### src/rtl/register_file_ctl.sv
// Parametrised register file with PC auto-increment, SP push/pop adjust and a sticky stack fault.
// Two combinational read ports with optional same-cycle write forwarding.
module register_file_ctl #(
  parameter int WIDTH    = 8,
  parameter int NUM_REGS = 13,
  parameter int ADDR_W   = 4,
  parameter int PC_ID    = 12,
  parameter int SP_ID    = 10,
  parameter logic [WIDTH-1:0] PC_RESET = '0,
  parameter logic [WIDTH-1:0] SP_RESET = '1,
  parameter int BYPASS   = 1
) (
  input  logic              clock,
  input  logic              reset_n,
  input  logic [ADDR_W-1:0] read1_id,
  output logic [WIDTH-1:0]  read1_value,
  input  logic [ADDR_W-1:0] read2_id,
  output logic [WIDTH-1:0]  read2_value,
  input  logic              write_en,
  input  logic [ADDR_W-1:0] write_id,
  input  logic [WIDTH-1:0]  write_value,
  input  logic              pc_inc,
  input  logic [1:0]        sp_op,
  output logic [WIDTH-1:0]  pc_value,
  output logic [WIDTH-1:0]  sp_value,
  output logic              sp_fault
);

  localparam logic [ADDR_W:0]   NUM_REGS_W = NUM_REGS[ADDR_W:0];
  localparam logic [ADDR_W-1:0] SP_IDX     = SP_ID[ADDR_W-1:0];
  localparam logic [WIDTH-1:0]  ALL_ONES   = '1;
  localparam logic [WIDTH-1:0]  ONE        = WIDTH'(1);

  if (PC_ID == SP_ID || PC_ID >= NUM_REGS || SP_ID >= NUM_REGS ||
      NUM_REGS < 2 || NUM_REGS > (2 ** ADDR_W)) begin : g_bad_cfg
    $error("register_file_ctl: illegal PC_ID/SP_ID/NUM_REGS/ADDR_W combination");
  end

  logic [NUM_REGS-1:0][WIDTH-1:0] regs;
  logic [NUM_REGS-1:0][WIDTH-1:0] regs_nxt;
  logic                           fault_nxt;
  logic                           write_in_range;

  assign write_in_range = write_en && ({1'b0, write_id} < NUM_REGS_W);

  // Adjusts first, explicit write last so a write to PC/SP always wins.
  always_comb begin
    regs_nxt  = regs;
    fault_nxt = sp_fault;
    if (pc_inc) begin
      regs_nxt[PC_ID] = regs[PC_ID] + ONE;
    end
    case (sp_op)
      2'b01: begin
        if (regs[SP_ID] == '0) fault_nxt = 1'b1;
        else                   regs_nxt[SP_ID] = regs[SP_ID] - ONE;
      end
      2'b10: begin
        if (regs[SP_ID] == ALL_ONES) fault_nxt = 1'b1;
        else                         regs_nxt[SP_ID] = regs[SP_ID] + ONE;
      end
      default: ;
    endcase
    for (int i = 0; i < NUM_REGS; i++) begin
      if (write_en && write_id == ADDR_W'(i)) begin
        regs_nxt[i] = write_value;
      end
    end
    if (write_en && write_id == SP_IDX) begin
      fault_nxt = 1'b0;
    end
  end

  always_ff @(posedge clock or negedge reset_n) begin
    if (!reset_n) begin
      for (int i = 0; i < NUM_REGS; i++) begin
        regs[i] <= '0;
      end
      regs[PC_ID] <= PC_RESET;
      regs[SP_ID] <= SP_RESET;
      sp_fault    <= 1'b0;
    end else begin
      regs     <= regs_nxt;
      sp_fault <= fault_nxt;
    end
  end

  // Out-of-range ids read as zero; forwarding never applies to dropped writes.
  always_comb begin
    read1_value = '0;
    read2_value = '0;
    for (int i = 0; i < NUM_REGS; i++) begin
      if (read1_id == ADDR_W'(i)) read1_value = regs[i];
      if (read2_id == ADDR_W'(i)) read2_value = regs[i];
    end
    if (BYPASS != 0 && write_in_range) begin
      if (write_id == read1_id) read1_value = write_value;
      if (write_id == read2_id) read2_value = write_value;
    end
  end

  assign pc_value = regs[PC_ID];
  assign sp_value = regs[SP_ID];

endmodule

### config.mk
export PLATFORM = ihp-sg13g2
export DESIGN_NAME = register_file_ctl
export DESIGN_NICKNAME = d
export VERILOG_FILES = /design/src/rtl/register_file_ctl.sv
export SDC_FILE = /design/constraint.sdc
export NUM_CORES = 1
export LEC_CHECK = 0
export BUFFER_PORTS_ARGS = -buffer_cell sg13g2_buf_2
export CAP_MARGIN = 20
export CORE_MARGIN = 20
export CORE_UTILIZATION = 30
export CTS_CLUSTER_SIZE = 4
export DETAILED_ROUTE_END_ITERATION = 12
export GPL_ROUTABILITY_DRIVEN = 0
export PLACE_DENSITY = 0.56
export SYNTH_ARGS = -nofsm -noshare
export SYNTH_HDL_FRONTEND = slang
export SYNTH_SLANG_ARGS = --single-unit
### constraint.sdc
create_clock -name clock -period 1.7 [get_ports clock]
set_input_delay 0.255 -clock clock [delete_from_list [all_inputs] [get_ports clock]]
set_output_delay 0.255 -clock clock [all_outputs]
set_load 0.01 [all_outputs]
### ihp-sg13g2_excerpts/config.mk
# Excerpt of ihp-sg13g2/config.mk
# A value set with ?= is a default, which the design's own settings replace.
export DONT_USE_CELLS += \
sg13g2_lgcp_1 \
sg13g2_sighold \
sg13g2_slgcp_1 \
sg13g2_dfrbp_2
export CORE_MARGIN ?= 17.5
export PLACE_DENSITY ?= 0.65
export MIN_ROUTING_LAYER    ?= Metal2
export MAX_ROUTING_LAYER    ?= Metal5
### ihp-sg13g2_excerpts/tech.lef
# Excerpt of ihp-sg13g2/lef/sg13g2_tech.lef
LAYER Metal1
  TYPE ROUTING ;
  DIRECTION HORIZONTAL ;
  PITCH 0.42 ;
  WIDTH 0.16 ;
END Metal1
LAYER Metal2
  TYPE ROUTING ;
  DIRECTION VERTICAL ;
  PITCH 0.48 ;
  WIDTH 0.20 ;
END Metal2
LAYER Metal3
  TYPE ROUTING ;
  DIRECTION HORIZONTAL ;
  PITCH 0.42 ;
  WIDTH 0.20 ;
END Metal3
LAYER Metal4
  TYPE ROUTING ;
  DIRECTION VERTICAL ;
  PITCH 0.48 ;
  WIDTH 0.20 ;
END Metal4
LAYER Metal5
  TYPE ROUTING ;
  DIRECTION HORIZONTAL ;
  PITCH 0.42 ;
  WIDTH 0.20 ;
END Metal5
# Excerpt of ihp-sg13g2/lef/sg13g2_stdcell.lef
SITE CoreSite
  CLASS CORE ;
  SIZE 0.48 BY 3.78 ;
END CoreSite
### ihp-sg13g2_excerpts/setRC.tcl
# Excerpt of ihp-sg13g2/setRC.tcl
# Resistance in kohm and capacitance in pF, per um of wire. Final timing uses extracted values instead.
set_layer_rc -layer Metal2 -resistance 2.53519E-03 -capacitance 1.69121E-04
set_layer_rc -layer Metal3 -resistance 1.54329E-03 -capacitance 1.82832E-04
set_layer_rc -layer Metal4 -resistance 6.31424E-04 -capacitance 1.66454E-04
set_layer_rc -layer Metal5 -resistance 6.84051E-04 -capacitance 8.57431E-05
set_wire_rc -signal -resistance 2.07259E-03 -capacitance 1.73072E-04
set_wire_rc -clock -resistance 2.48603E-03 -capacitance 1.44812E-04
### ihp-sg13g2_excerpts/cells.lib
/* Excerpt of the cell library that the flow read, with its values unchanged. It holds, for a
   selection of cell families, the type with the most instances after synthesis of run 1. It also
   covers part of the worst setup path after layout of run 1. Some of that path's arcs have their
   delay table, in full. Everything else is left out. */
/* ihp-sg13g2/lib/sg13g2_stdcell_typ_1p20V_25C.lib */
library (sg13g2_stdcell_typ_1p20V_25C) {
  delay_model : table_lookup;
  capacitive_load_unit (1,pf);
  leakage_power_unit : "1pW";
  time_unit : "1ns";
  voltage_unit : "1V";
  nom_temperature : 25;
  nom_voltage : 1.2;
  operating_conditions (sg13g2_stdcell_typ_1p20V_25C) {
    process : 1;
    temperature : 25;
    voltage : 1.2;
  }
  lu_table_template (TIMING_DELAY_7x7ds1) {
    variable_1 : input_net_transition;
    variable_2 : total_output_net_capacitance;
  }
  cell (sg13g2_a21oi_1) {
    area : 9.072;
    pin (Y) {
      direction : "output";
      function : "!((A1*A2)+B1)";
      timing () {
        related_pin : "A2";
        timing_sense : negative_unate;
        timing_type : combinational;
        cell_rise (TIMING_DELAY_7x7ds1) {
          index_1 ("0.0186, 0.0966, 0.174, 0.3294, 0.6408, 1.263, 2.5074");
          index_2 ("0.001, 0.0234, 0.039, 0.0648, 0.108, 0.18, 0.3");
          values ( \
            "0.0549455, 0.186451, 0.276798, 0.42621, 0.675843, 1.09195, 1.7847", \
            "0.0831245, 0.219637, 0.310125, 0.459486, 0.709508, 1.12567, 1.81979", \
            "0.100136, 0.247476, 0.338835, 0.488364, 0.738427, 1.15533, 1.84734", \
            "0.12236, 0.296557, 0.393826, 0.546295, 0.796906, 1.21322, 1.90683", \
            "0.149599, 0.375366, 0.487611, 0.654506, 0.914106, 1.33362, 2.02739", \
            "0.180584, 0.486707, 0.627909, 0.826543, 1.11728, 1.56075, 2.26428", \
            "0.221985, 0.635455, 0.826465, 1.08257, 1.43728, 1.94731, 2.70578" \
          );
        }
      }
    }
    pin (A1) {
      direction : "input";
      capacitance : 0.00301392;
    }
    pin (A2) {
      direction : "input";
      capacitance : 0.00304949;
    }
    pin (B1) {
      direction : "input";
      capacitance : 0.00287829;
    }
  }
  cell (sg13g2_buf_1) {
    area : 7.2576;
    cell_leakage_power : 110.317;
    pin (X) {
      direction : "output";
      function : "A";
    }
    pin (A) {
      direction : "input";
      capacitance : 0.00226339;
    }
  }
  cell (sg13g2_buf_8) {
    area : 23.5872;
    pin (X) {
      direction : "output";
      function : "A";
      timing () {
        related_pin : "A";
        timing_sense : positive_unate;
        timing_type : combinational;
        cell_rise (TIMING_DELAY_7x7ds1) {
          index_1 ("0.0186, 0.0966, 0.174, 0.3294, 0.6408, 1.263, 2.5074");
          index_2 ("0.001, 0.1872, 0.312, 0.5184, 0.864, 1.44, 2.4");
          values ( \
            "0.0558704, 0.128711, 0.172578, 0.244419, 0.365035, 0.565099, 0.898737", \
            "0.0936785, 0.167695, 0.211413, 0.283443, 0.403843, 0.604508, 0.938082", \
            "0.118276, 0.194256, 0.23788, 0.309986, 0.430223, 0.630608, 0.964049", \
            "0.153844, 0.234287, 0.277558, 0.348997, 0.468887, 0.668695, 1.00243", \
            "0.202884, 0.292883, 0.335451, 0.406911, 0.526009, 0.725633, 1.05896", \
            "0.269509, 0.377137, 0.419155, 0.489546, 0.608051, 0.806617, 1.13888", \
            "0.359444, 0.487487, 0.536873, 0.606497, 0.725066, 0.923544, 1.25452" \
          );
        }
      }
    }
    pin (A) {
      direction : "input";
      capacitance : 0.00856578;
    }
  }
  cell (sg13g2_dfrbpq_1) {
    area : 48.9888;
    cell_leakage_power : 510.516;
    pin (Q) {
      direction : "output";
      function : "IQ";
    }
    pin (CLK) {
      direction : "input";
      capacitance : 0.00276968;
    }
    pin (D) {
      direction : "input";
      capacitance : 0.00141962;
    }
    pin (RESET_B) {
      direction : "input";
      capacitance : 0.00508666;
    }
    ff (IQ,IQN) {
      clear : "RESET_B'";
      clocked_on : "CLK";
      next_state : "D";
    }
  }
  cell (sg13g2_mux2_1) {
    area : 18.144;
    cell_leakage_power : 246.339;
    pin (X) {
      direction : "output";
      function : "(!S*A0)+(S*A1)";
    }
    pin (A0) {
      direction : "input";
      capacitance : 0.00278055;
    }
    pin (A1) {
      direction : "input";
      capacitance : 0.00288461;
    }
    pin (S) {
      direction : "input";
      capacitance : 0.00505031;
    }
  }
  cell (sg13g2_nand3_1) {
    area : 9.072;
    cell_leakage_power : 87.1848;
    pin (Y) {
      direction : "output";
      function : "!(A*B*C)";
    }
    pin (A) {
      direction : "input";
      capacitance : 0.00287977;
    }
    pin (B) {
      direction : "input";
      capacitance : 0.00300949;
    }
    pin (C) {
      direction : "input";
      capacitance : 0.00297917;
    }
  }
  cell (sg13g2_nand4_1) {
    area : 10.8864;
    pin (Y) {
      direction : "output";
      function : "!(A*B*C*D)";
      timing () {
        related_pin : "A";
        timing_sense : negative_unate;
        timing_type : combinational;
        cell_fall (TIMING_DELAY_7x7ds1) {
          index_1 ("0.0186, 0.0966, 0.174, 0.3294, 0.6408, 1.263, 2.5074");
          index_2 ("0.001, 0.0234, 0.039, 0.0648, 0.108, 0.18, 0.3");
          values ( \
            "0.0571422, 0.23621, 0.358715, 0.560983, 0.899797, 1.46363, 2.40448", \
            "0.0832838, 0.269501, 0.392465, 0.595222, 0.934148, 1.49842, 2.43911", \
            "0.101703, 0.302745, 0.426483, 0.629321, 0.968394, 1.53301, 2.47339", \
            "0.128065, 0.362824, 0.492718, 0.69756, 1.03638, 1.60097, 2.54196", \
            "0.166688, 0.458366, 0.607765, 0.829731, 1.17673, 1.74079, 2.68016", \
            "0.222943, 0.598115, 0.783269, 1.04512, 1.43144, 2.02012, 2.9652", \
            "0.306275, 0.798252, 1.03454, 1.36326, 1.83016, 2.50546, 3.51282" \
          );
        }
      }
    }
    pin (A) {
      direction : "input";
      capacitance : 0.00287103;
    }
    pin (B) {
      direction : "input";
      capacitance : 0.00301034;
    }
    pin (C) {
      direction : "input";
      capacitance : 0.00302907;
    }
    pin (D) {
      direction : "input";
      capacitance : 0.00299934;
    }
  }
}
# Yosys cells after proc, flatten, opt, wreduce, memory -nomap -nowiden
# Cells that the tools add are included.
[word_totals] register_bits=105 in_bits=26 word_cells=125
[classes] n_addsub=3 magnitude_cmp=1 eq_ne=45 muxes=40 n_reduce_logical=22
[op_table] cell="8-bit two-way mux" count=35
[op_table] cell="4-bit equality test, second input constant" count=15
[op_table] cell="4-bit by 3-bit equality test with 1-bit output, second input constant" count=12
[op_table] cell="4-bit by 2-bit equality test with 1-bit output, second input constant" count=6
[op_table] cell="8-bit by 1-bit adder with 8-bit output, second input constant" count=2
[op_table] cell="8-bit one-hot mux with 2 select lines" count=1
[op_table] cell="1-bit logical AND" count=14
[op_table] cell="4-bit by 1-bit equality test with 1-bit output, second input constant" count=3
[op_table] cell="4-bit zero test" count=3
[op_table] cell="3-bit != test, second input constant" count=4
[op_table] cell="4-bit equality test" count=2
[op_table] cell="8-bit equality test, second input constant" count=1
[op_table] cell="8-bit zero test" count=1
[op_table] cell="8-bit by 1-bit subtractor with 8-bit output, second input constant" count=1
[op_table] cell="3-bit AND reduction" count=2
[op_table] cell="4-bit less-than comparator, second input constant" count=1
[op_table] cell="1-bit two-way mux" count=3
[op_table] cell="3-bit nonzero test" count=1
[op_table] cell="2-bit by 1-bit equality test with 1-bit output, second input constant" count=1
[op_table] cell="2-bit equality test, second input constant" count=1
[op_table] cell="1-bit one-hot mux with 2 select lines" count=1
[op_table] cell="2-bit nonzero test" count=1

# Depth between registers and ports, before layout
# Gate-level depths: netlist of run 1.
[logic_depth] ltp_word=16 ltp_mapped=8

# Least setup slack after synthesis of run 1
# No wires, ideal clock.
[synth_path] path_kind="input -> output" startpoint="in read2_id[1]" endpoint="out read2_value[0]" arrival_time_ps=1073 t_required_ps=1445 slack_ps=372 path_stages=7 path_buffers=2 path_cell_list="buf_4 > buf_2 > mux2_1 > a221oi_1 > nand2b_1 > nand3_1 > mux2_1"
[synth_between] elab_chain_len=16
[synth_rtl] element="start: declaration" line_no="17" text="input logic [ADDR_W-1:0] read2_id,"
[synth_rtl] element="4-bit zero test" line_no="94" text="if (read2_id == ADDR_W'(i)) read2_value = regs[i];"
[synth_rtl] element="8-bit two-way mux (13 in a row)" line_no="94"
[synth_rtl] element="8-bit two-way mux" line_no="98" text="if (write_id == read2_id) read2_value = write_value;"
[synth_rtl] element="8-bit two-way mux (*)" line_no="96" text="if (BYPASS != 0 && write_in_range) begin"
[synth_rtl] element="end: declaration" line_no="18" text="output logic [WIDTH-1:0] read2_value,"
# Mark *: on every way between the ends. The rest lies on a longest branch, timed or not.

# Final worst setup path of run 1
[layout_path] startpoint="in read2_id[1]" endpoint="out read2_value[4]"
# Same word-level chain as after synthesis.

# Use of the excerpt's cells after synthesis of run 1
[synth_cell_usage] cell="mux2_1" count=128 total_area_um2=2322.4
[synth_cell_usage] cell="dfrbpq_1" count=105 total_area_um2=5143.8
[synth_cell_usage] cell="nand3_1" count=53 total_area_um2=480.8
[synth_cell_usage] cell="buf_1" count=52 total_area_um2=377.4
[synth_cell_usage] cell="a21oi_1" count=37 total_area_um2=335.7
[synth_cell_usage] cell="nand4_1" count=18 total_area_um2=196.0
[synth_cell_usage] cell="buf_8" count=5 total_area_um2=117.9
[synth_cell_usage] cell="types not in the excerpt (28)" count=368 total_area_um2=3643.3
[synth_cell_usage] cell="total" count=766 total_area_um2=12617.3

# Worst setup path after layout of run 1, arc by arc
# With extracted wires. A load is pins plus wire; the timer also models wire resistance, so a delay can differ from the table's value at that load.
[layout_path_start] path_kind="input -> output" port_arrival_ns=0.2550
[layout_path_arcs] cell="buf_2" pins="A->X" edge_in_out="rise->rise" input_wire_delay_ns=0.0001 input_slew_ns=0.0002 load_pF=0.0483 cell_delay_ns=0.1182 out_arrival_ns=0.3734
[layout_path_arcs] cell="buf_8" pins="A->X" edge_in_out="rise->rise" input_wire_delay_ns=0.0019 input_slew_ns=0.1051 load_pF=0.0449 cell_delay_ns=0.1137 out_arrival_ns=0.4890
[layout_path_arcs] cell="buf_1" pins="A->X" edge_in_out="rise->rise" input_wire_delay_ns=0.0003 input_slew_ns=0.0378 load_pF=0.0147 cell_delay_ns=0.0981 out_arrival_ns=0.5874
[layout_path_arcs] cell="mux2_1" pins="S->X" edge_in_out="rise->fall" input_wire_delay_ns=0.0002 input_slew_ns=0.0680 load_pF=0.0039 cell_delay_ns=0.1682 out_arrival_ns=0.7558
[layout_path_arcs] cell="nand3_1" pins="C->Y" edge_in_out="fall->rise" input_wire_delay_ns=0.0000 input_slew_ns=0.0378 load_pF=0.0092 cell_delay_ns=0.0636 out_arrival_ns=0.8194
[layout_path_arcs] cell="o21ai_1" pins="B1->Y" edge_in_out="rise->fall" input_wire_delay_ns=0.0001 input_slew_ns=0.0754 load_pF=0.0043 cell_delay_ns=0.0617 out_arrival_ns=0.8812
[layout_path_arcs] cell="a21oi_1" pins="A2->Y" edge_in_out="fall->rise" input_wire_delay_ns=0.0000 input_slew_ns=0.0528 load_pF=0.0054 cell_delay_ns=0.0937 out_arrival_ns=0.9748
[layout_path_arcs] cell="nand4_1" pins="A->Y" edge_in_out="rise->fall" input_wire_delay_ns=0.0000 input_slew_ns=0.0733 load_pF=0.0097 cell_delay_ns=0.1466 out_arrival_ns=1.1215
[layout_path_arcs] cell="mux2_1" pins="A0->X" edge_in_out="fall->fall" input_wire_delay_ns=0.0001 input_slew_ns=0.1412 load_pF=0.0068 cell_delay_ns=0.1626 out_arrival_ns=1.2842
[layout_path_arcs] cell="buf_2" pins="A->X" edge_in_out="fall->fall" input_wire_delay_ns=0.0001 input_slew_ns=0.0475 load_pF=0.0125 cell_delay_ns=0.0900 out_arrival_ns=1.3743
[layout_path_end] arrival_time_ns=1.3744 t_required_ns=1.4450 slack_ns=0.0706

==> impl_metrics.py, run 1 <==
metrics = {
    "grt": {
        "grt_start_max_net_pins": 17,
        "overflow": 0,
        "antenna_found_initial": 0,
        "grt_pass1_vias": 6517,
        "grt_usage": 0.0778,
        "grt_pass1_wl_mm": 51.4,
    },
    "setup_path": {
        "cp-end-kind": "output pin",
        "cp_slowest_stage_delay_ns": 0.17,
        "crit_start": "read2_id[1]",
        "slowest_stage": "mux2_1",
        "start_kind": "input pin",
        "worstSetupPathType": "input pin to output pin",
        "cp.required_ns": 1.44,
        "reg2reg_from": "sp_value[1]",
        "path_cells": "buf_2 -> buf_8 -> buf_1 -> mux2_1 -> nand3_1 -> o21ai_1 -> a21oi_1 -> nand4_1 -> mux2_1 -> buf_2",
        "critPathMaxFanout": 8,
        "critPathArrivalTime_ns": 1.37,
    },
    "synth": {
        "yosysWarnings": 1,
        "syn-instance-count": 766,
        "ys.flop_type": "dfrbpq_1",
        "synth_common_cells": "mux2_1 (128), dfrbpq_1 (105), nand3_1 (53)",
        "synth_fp_nets": 792,
        "post-synth-top-area-cell": "dfrbpq_1",
        "netlist_area_mm2": 0.0126,
        "ys_types": 35,
        "synth_top_cell_area_share": 0.408,
        "syn_avg_cell_area_um2": 16.5,
        "synthTopCellsByArea": "dfrbpq_1 (41%), mux2_1 (18%), a22oi_1 (4.2%), nand3_1 (3.8%), buf_1 (3.0%)",
        "ys_ff_latch": 105,
        "synth.yosys.seq_area_share": 0.408,
        "yosysMostFrequentCell": "mux2_1",
    },
    "layout": {
        "drive_gt1_frac": 0.145,
        "fillerInstances": 2652,
        "diodes": 0,
        "fin_nets": 918,
        "design_area_mm2": 0.0143,
        "instances_no_fill": 897,
        "area_delta_synth_final_pct": 13.2,
    },
    "drt": {
        "route.detailed.drc": 0,
        "top_layer": "Metal5",
        "wl_metal3_mm": 17.4,
        "wire_per_inst_um": 39.6,
        "wl_mm": 35.5,
        "dr.pass1.iters": 4,
        "vias": 6456,
        "route.metal4.wl_mm": 2.11,
        "antenna_left": 0,
        "drt_iter0_markers": 484,
        "drt-metal2-wl_mm": 15.9,
        "vias_per_cell": 7.20,
    },
    "timing": {
        "period_needed_ns": 1.63,
        "setup_slack_ns": 0.0706,
        "fmax_mhz": 614,
        "finalCritPeriodShare": 0.958,
        "tns_ns": 0,
        "max_slew.worst_pin.slew_ns": 0.358,
        "setup-violations-final": 0,
        "drv_fanout": 1,
        "clock_skew_ns": 0.00464,
        "hold_viol": 0,
        "drv_slew": 0,
        "rsz0062_at_grt": "false",
        "max_slew_margin": 0.857,
    },
    "floorplanning": {
        "core-area_mm2": 0.0410,
        "ios": 59,
        "die-area_mm2": 0.0601,
        "taps": 0,
        "rows": 53,
        "start_util": 0.308,
        "die_h_um": 245,
        "die_width_um": 245,
    },
    "placement": {
        "dp_cells": 874,
        "dpl_worst_slack_ns": 0.0353,
        "dp.final_hpwl_mm": 27.8,
        "dpl-instance-area_mm2": 0.0135,
        "port_buffers": 58,
    },
    "outcome": {
        "outcome": "finished, violations left",
        "violations": "fanout limit",
    },
    "cts": {
        "h-tree-depth": 4,
        "numCtsBuffers": 17,
        "clkTransAtPathRegs_ns": 0.03,
        "cts_tree": "built",
        "cts_buffer_depth": 2,
        "cts_root_buf": "buf_8",
        "clk_latency_ns": 0.31,
        "clkSinkCount": 105,
        "cts_hold_buffers": 0,
    },
    "hold_path": {
        "hp-start": "write_value[7]",
        "hp-class": "input pin to register",
    },
    "pwr": {
        "ir_drop_uv": 11100,
        "leakage_nw": 1750,
        "power_density_mw_per_mm2": 609,
    },
    "flow_run": {
        "cap_violations": 0,
    },
}
==> registers in the layout (all words and copies together) (netlist names) <==
register / count
sp_fault: 1
regs: 88
pc_value: 8
sp_value: 8
==> what timing repair did <==
action | 4_1_cts | 5_1_grt
endpoints found under the setup margin | 0 | 15
resized for setup | 0 | 16
setup buffers | 0 | 0
==> cell families after synthesis <==
| kind of cell | after synthesis | synth area share |
|---|---|---|
| DFF | 105 | 0.408 |
| AOI/OAI and AO/OA | 136 | 0.111 |
| and+or+nand+nor | 255 | 0.181 |
| buffers and inverters | 118 | 0.0827 |
| xor gates and xnor gates | 21 | 0.0242 |
| muxes | 131 | 0.193 |
==> layer usage <==
layer / up-vias / track usage
Metal4: 9 / 0.00216
Metal2: 3102 / 0.176
Metal1: 3074 / -
Metal3: 271 / 0.137
Metal5: - / 0
==> layout make-up <==
| type | count | area [um^2] | share of cell area |
|---|---|---|---|
| clock buffers | 17 | 749 | 0.0525 |
| clock inverters | 7 | 38.1 | 0.00267 |
| inverters | 21 | 129 | 0.00902 |
| multi-input cells | 543 | 6440 | 0.451 |
| flip-flops and latches | 105 | 5150 | 0.360 |
| repair buffers | 204 | 1780 | 0.125 |
==> worst max-delay path, delay by kind of cell <==
family                 cells  cell delay [ns]
muxes                      2             0.33
buffers and inverters      4             0.42
and+or+nand+nor            2             0.21
AOI/OAI and AO/OA          2             0.15
==> cell usage in the layout (no fill, tap or decap), types with 4 or more instances in the layout <==
| cell | count |
|---|---|
| buf_2 | 87 |
| nor2_2 | 4 |
| mux2_1 | 128 |
| inv_2 | 5 |
| xnor2_1 | 17 |
| nand2b_1 | 18 |
| nor3_1 | 27 |
| a221oi_1 | 15 |
| nand4_1 | 18 |
| and2_1 | 13 |
| nand3b_1 | 7 |
| nand2_1 | 35 |
| a22oi_1 | 49 |
| xor2_1 | 4 |
| buf_1 | 106 |
| nand3_1 | 53 |
| a21oi_1 | 37 |
| buf_4 | 4 |
| buf_16 | 16 |
| dfrbpq_1 | 104 |
| buf_8 | 8 |
| nor4_1 | 4 |
| nor2_1 | 37 |
| o21ai_1 | 35 |
| nor2b_1 | 27 |
| inv_1 | 22 |
==> report_power, final <==
part,switching [mW],internal (mW)
Sequential,0.500,4.22
Clock,0.751,1.42
Combinational,0.903,0.904
==> worst paths after layout <==
| check | to | slack [ns] | cells past startpoint |
|---|---|---|---|
| worst max-delay path | read2_value[4] | 0.07 | 10 |
| worst min-delay path | pc_value[7] | 0.16 | 3 |
| worst max register to register | sp_value[6] | 0.19 | 6 |
| worst min register to register | regs[43] | 0.31 | 2 |
| max in group asynchronous | pc_value[4] | 0.99 | 3 |
| min in group asynchronous | sp_fault | 0.19 | 1 |
==> through the flow <==
| step | power (mW) | util | hold WS (ns) |
|---|---|---|---|
| 2_1_floorplan | 5.85 | - | 0.272 |
| 3_3_place_gp | 6.52 | 0.329 | 0.291 |
| 3_5_place_dp | 6.52 | 0.329 | 0.302 |
| 4_1_cts | 8.71 | 0.348 | 0.136 |
| 5_1_grt | 9.06 | 0.349 | 0.146 |
| 6_report | 8.70 | 0.349 | 0.164 |
Power figures use the tool's default switching activity.
==> run 2: changes to the inputs <==
CORE_ASPECT_RATIO = 1.4   (was default)
==> run 2 against run 1 <==
The run still ends with fanout limit unresolved. Routed wire length increased by 1.0%. Cell count decreased by 1.4%. Core utilization shrank 0.26 points. Worst setup slack worse by 0.048 ns. Power hardly changed. Sequential power is essentially flat. Worst hold slack improved by 0.00073 ns. Global-route usage up 0.21 points. Non-clock buffer count fell by 13. Final area fell by 0.31%. Count of clock-buffer cells in the layout did not move. Register-to-register slack better by 0.11 ns.
==> impl_metrics.py, run 2 (synthesis gave the netlist of run 1 again) <==
metrics = {
    "outcome": {
        "outcome": "finished, violations left",
        "violations": "fanout limit",
    },
    "floorplanning": {
        "taps": 0,
        "core-area_mm2": 0.0412,
        "start_util": 0.307,
        "die_h_um": 283,
        "ios": 59,
        "die-area_mm2": 0.0603,
        "rows": 63,
        "die_width_um": 213,
    },
    "drt": {
        "wire_per_inst_um": 40.6,
        "vias": 6585,
        "drt_iter0_markers": 527,
        "antenna_left": 0,
        "vias_per_cell": 7.45,
        "drt-metal2-wl_mm": 17.4,
        "route.detailed.drc": 0,
        "dr.pass1.iters": 5,
        "wl_mm": 35.9,
        "route.metal4.wl_mm": 3.02,
        "wl_metal3_mm": 15.5,
    },
    "pwr": {
        "seqPwrFrac": 0.544,
        "clockPowerShare": 0.252,
        "p_int_mw": 6.54,
        "power_density_mw_per_mm2": 610,
        "p_sw_mw": 2.16,
        "sw_frac_of_total": 0.248,
        "leakage_nw": 1760,
        "ir_drop_uv": 16100,
        "combinationalPowerShare": 0.204,
    },
    "setup_path": {
        "critPathBufInv": 4,
        "crit_cells": 9,
        "path_common_cell": "buf_2",
        "path_delay_family": "buffers and inverters",
        "start_kind": "input pin",
        "reg2reg_from": "sp_value[1]",
        "worstSetupPathType": "input pin to output pin",
        "path_cells": "buf_2 -> inv_2 -> nor2_1 -> buf_1 -> a22oi_1 -> nand2b_1 -> nand4_1 -> mux2_1 -> buf_2",
        "cp.required_ns": 1.44,
        "rrSetupSlack_ns": 0.30,
        "cp_slowest_stage_delay_ns": 0.21,
        "cp-end-kind": "output pin",
        "critPathArrivalTime_ns": 1.42,
        "worstReg2RegEnd": "sp_value[1]",
        "critPathMaxFanout": 8,
        "r2r_cells": 7,
        "slowest_stage": "nand4_1",
    },
    "cts": {
        "clkSinkCount": 105,
        "cts_tree": "built",
        "cts_buffer_depth": 2,
        "clkTransAtPathRegs_ns": 0.03,
        "numCtsBuffers": 17,
        "clk_latency_ns": 0.30,
        "post-cts-setup-buffers": 0,
        "cts_root_buf": "buf_8",
        "h-tree-depth": 4,
    },
    "grt": {
        "grt_start_max_net_pins": 17,
        "grt_pass1_wl_mm": 51.8,
        "overflow": 0,
        "grt_usage": 0.0799,
        "grt_pass1_vias": 6341,
        "antenna_found_initial": 0,
    },
    "hold_path": {
        "holdPathStages": 3,
        "hp-start": "write_value[3]",
        "hp-class": "input pin to register",
        "holdPathEnd": "pc_value[3]",
    },
    "timing": {
        "drv_slew": 0,
        "hold_ws_ns": 0.165,
        "setup-violations-final": 0,
        "finalCritPeriodShare": 0.987,
        "fmax_mhz": 596,
        "clock_skew_ns": 0.00483,
        "tns_ns": 0,
        "rsz0062_at_grt": "true",
        "max_slew.worst_pin.slew_ns": 0.301,
        "max_slew_margin": 0.880,
        "hold_viol": 0,
        "drv_fanout": 1,
        "period_needed_ns": 1.68,
        "setup_slack_ns": 0.0227,
    },
    "placement": {
        "port_buffers": 58,
        "dpl-instance-area_mm2": 0.0134,
        "dp.final_hpwl_mm": 28.5,
        "dpl_worst_slack_ns": 0.0198,
    },
    "layout": {
        "area_delta_synth_final_pct": 12.9,
        "diodes": 0,
        "largest_reg_flops": 88,
        "fin_nets": 905,
        "design_area_mm2": 0.0142,
        "multi_input_area_mm2": 0.00643,
        "max_flop_register": "regs",
        "final_common_cell": "mux2_1",
        "register_area_mm2": 0.00514,
        "fillerInstances": 2695,
        "layout_common_cells": "mux2_1 (128), dfrbpq_1 (105), buf_2 (94)",
        "drive_gt1_frac": 0.157,
    },
    "flow_run": {
        "cap_violations": 0,
    },
}
-- run 2: timing repair --
action	4_1_cts	5_1_grt
resized for setup	0	15
endpoints found under the setup margin	0	10
hold buffers	0	0
-- run 2: cell type report --
| class | count | area share |
|---|---|---|
| clock buffers | 17 | 0.0526 |
| clock inverters | 7 | 0.00268 |
| inverters | 21 | 0.00917 |
| multi-input cells | 543 | 0.452 |
| flip-flops and latches | 105 | 0.361 |
| repair buffers | 191 | 0.123 |
-- run 2: power groups by stage --
| stage | clock, mW | sequential, mW | combinational, mW |
|---|---|---|---|
| final | 2.19 | 4.73 | 1.77 |
| after global routing | 2.30 | 4.80 | 1.97 |
| after CTS | 2.21 | 4.72 | 1.79 |
| after detailed placement | 0 | 4.75 | 1.77 |
| after global placement | 0 | 4.76 | 1.77 |
| after floorplan | 0 | 4.48 | 1.37 |
-- run 2: per-stage QoR --
| stage | power [mW] | util | cells |
|---|---|---|---|
| finish | 8.69 | 0.346 | 884 |
| global route | 9.07 | 0.346 | 884 |
| CTS | 8.72 | 0.345 | 884 |
| detailed placement | 6.52 | 0.326 | 860 |
| global placement | 6.53 | 0.326 | 860 |
| floorplan | 5.85 | - | 766 |
-- run 2: worst reg2reg max path: cells and delay by family (launching register included) --
kind / cells / stage delay (ns)
flip-flops: 1 / 0.27
AND/OR/NAND/NOR: 2 / 0.34
XOR/XNOR: 1 / 0.12
buffers and inverters: 1 / 0.16
AO/OA/AOI/OAI: 3 / 0.38
-- run 2: worst max-delay path by stage --
| stage | start | to | slack (ns) |
|---|---|---|---|
| 6_report | read2_id[0] | read2_value[4] | 0.02 |
| 5_1_grt | read2_id[0] | read2_value[4] | -0.02 |
| 4_1_cts | read2_id[3] | read2_value[4] | 0.02 |
| 3_5_place_dp | read2_id[3] | read2_value[4] | 0.02 |
| 3_3_place_gp | read2_id[3] | read2_value[4] | 0.01 |
| 2_1_floorplan | read2_id[1] | read2_value[0] | 0.37 |
-- run 2: metal layers --
layer / vias to the layer above / global-route usage / share of wire
Metal5: - / 0 / 0
Metal3: 360 / 0.119 / 0.43
Metal2: 3177 / 0.203 / 0.48
Metal1: 3048 / - / -
Metal4: 0 / 0.00711 / 0.084
==> run 3: changes to the inputs <==
CORE_UTILIZATION = 55   (was 30)
PLACE_DENSITY = 0.85   (was 0.56)
==> run 3 against run 2 <==
The flow still finishes with violations (fanout limit). Worst hold slack lost 0.0065 ns. Global-route usage grew 3.6 points. Final area shrank 1.2%. Sequential power is essentially flat. Die area shrank 39%. Count of clock-buffer cells in the layout is the same. Register-to-register slack lost 0.06 ns. Cell count shrank 1.6%. Via count shrank 0.61%. Largest cell class unchanged. Worst setup slack gained 0.023 ns. Combinational power shrank 2%. First-iteration DRC count grew 22%.
==> impl_metrics.py, run 3 (synthesis gave the netlist of run 1 again) <==
metrics = {
    "outcome": {
        "outcome": "finished, violations left",
        "violations": "fanout limit",
    },
    "timing": {
        "rsz0062_at_grt": "false",
        "fmax_mhz": 604,
        "setup_slack_ns": 0.0453,
        "max_slew_margin": 0.846,
        "setup-violations-final": 0,
        "period_needed_ns": 1.65,
        "drv_slew": 0,
        "hold_viol": 0,
        "finalCritPeriodShare": 0.973,
        "tns_ns": 0,
        "clock_skew_ns": 0.00463,
        "drv_fanout": 1,
        "max_slew.worst_pin.slew_ns": 0.386,
    },
    "cts": {
        "clk_latency_ns": 0.30,
        "numCtsBuffers": 17,
        "cts_buffer_depth": 2,
        "cts_root_buf": "buf_8",
        "post_cts_resized": 0,
        "cts_hold_buffers": 0,
        "clkSinkCount": 105,
        "post-cts-setup-buffers": 0,
        "cts_tree": "built",
        "h-tree-depth": 4,
        "clkTransAtPathRegs_ns": 0.03,
    },
    "pwr": {
        "ir_drop_uv": 9730,
        "power_density_mw_per_mm2": 611,
        "leakage_nw": 604,
    },
    "floorplanning": {
        "core-area_mm2": 0.0222,
        "ios": 59,
        "start_util": 0.568,
        "die-area_mm2": 0.0368,
        "taps": 0,
        "rows": 46,
        "die_width_um": 168,
        "die_h_um": 219,
    },
    "drt": {
        "dr.pass1.iters": 5,
        "wl_mm": 31.4,
        "route.detailed.drc": 0,
        "antenna_left": 0,
        "drt_iter0_markers": 643,
        "vias_per_cell": 7.52,
        "wire_per_inst_um": 36.1,
        "vias": 6545,
    },
    "layout": {
        "largest_reg_flops": 88,
        "diodes": 0,
        "fillerInstances": 1101,
        "layout_common_cells": "mux2_1 (128), dfrbpq_1 (105), buf_1 (85)",
        "postLayoutCoreUtil": 0.634,
        "max_flop_register": "regs",
        "instances_no_fill": 870,
        "area_delta_synth_final_pct": 11.5,
        "drive_gt1_frac": 0.138,
        "fin_nets": 891,
        "design_area_mm2": 0.0141,
        "final_common_cell": "mux2_1",
        "register_area_mm2": 0.00514,
        "multi_input_area_mm2": 0.00644,
    },
    "placement": {
        "dp_cells": 846,
        "dpl-instance-area_mm2": 0.0133,
        "dpl_worst_slack_ns": 0.0938,
        "dp.final_hpwl_mm": 24.2,
        "port_buffers": 58,
    },
    "setup_path": {
        "worstSetupPathType": "input pin to output pin",
        "critPathMaxFanout": 8,
        "start_kind": "input pin",
        "cp.required_ns": 1.44,
        "critPathArrivalTime_ns": 1.40,
        "reg2reg_from": "sp_value[0]",
        "crit_start": "read2_id[0]",
        "rrSetupSlack_ns": 0.24,
        "cp-end-kind": "output pin",
    },
    "grt": {
        "grt_usage": 0.116,
        "antenna_found_initial": 0,
        "grt_pass1_wl_mm": 46.8,
        "grt_pass1_vias": 6229,
        "grt_start_max_net_pins": 17,
        "overflow": 0,
    },
    "hold_path": {
        "hp-start": "write_value[5]",
        "hp-class": "input pin to register",
    },
    "flow_run": {
        "cap_violations": 0,
    },
}
-- run 3: cell count changes in the layout (fill, tap and decap cells not counted), sizes merged --
cell and change:
buf -14
-- run 3: stage by stage --
step / power, mW / hold WS (ns)
floorplan: 5.85 / 0.272
global placement: 6.39 / 0.291
detailed placement: 6.44 / 0.295
CTS: 8.60 / 0.137
global route: 8.92 / 0.147
finish: 8.60 / 0.158
-- run 3: critical path, cell delays in order --
cell and delay [ns]:
buf_2 0.13, buf_8 0.12, buf_1 0.11, buf_2 0.14
o21ai_1 0.08, a22oi_1 0.11, nor2b_1 0.06, nor4_1 0.20
a21oi_1 0.09, buf_2 0.10
-- run 3: report_power, final --
part | total [mW] | switching, mW | internal [mW]
clock | 2.13 | 0.706 | 1.42
sequential | 4.74 | 0.524 | 4.22
combinational | 1.73 | 0.847 | 0.883
-- run 3: path summary, 6_finish.rpt --
check / end / cells past startpoint
worst max-delay path: read2_value[6] / 10
worst min-delay path: pc_value[5] / 3
worst max register to register: sp_value[6] / 6
worst min register to register: regs[42] / 2
max in group asynchronous: regs[66] / 3
min in group asynchronous: pc_value[0] / 1
-- run 3: cell type report --
class / instances / share of cell area
multi-input combinational: 543 / 0.457
timing repair buffer: 177 / 0.112
sequential: 105 / 0.366
clock buffer: 17 / 0.0532
inverter: 21 / 0.00890
clock inverter: 7 / 0.00271
-- run 3: layer usage --
metal | wire length (um) | part of all wire | track usage
Metal2 | 14100 | 0.45 | 0.290
Metal3 | 13000 | 0.42 | 0.169
Metal4 | 3910 | 0.12 | 0.0200
Metal5 | 300 | 0.0096 | 0.00124
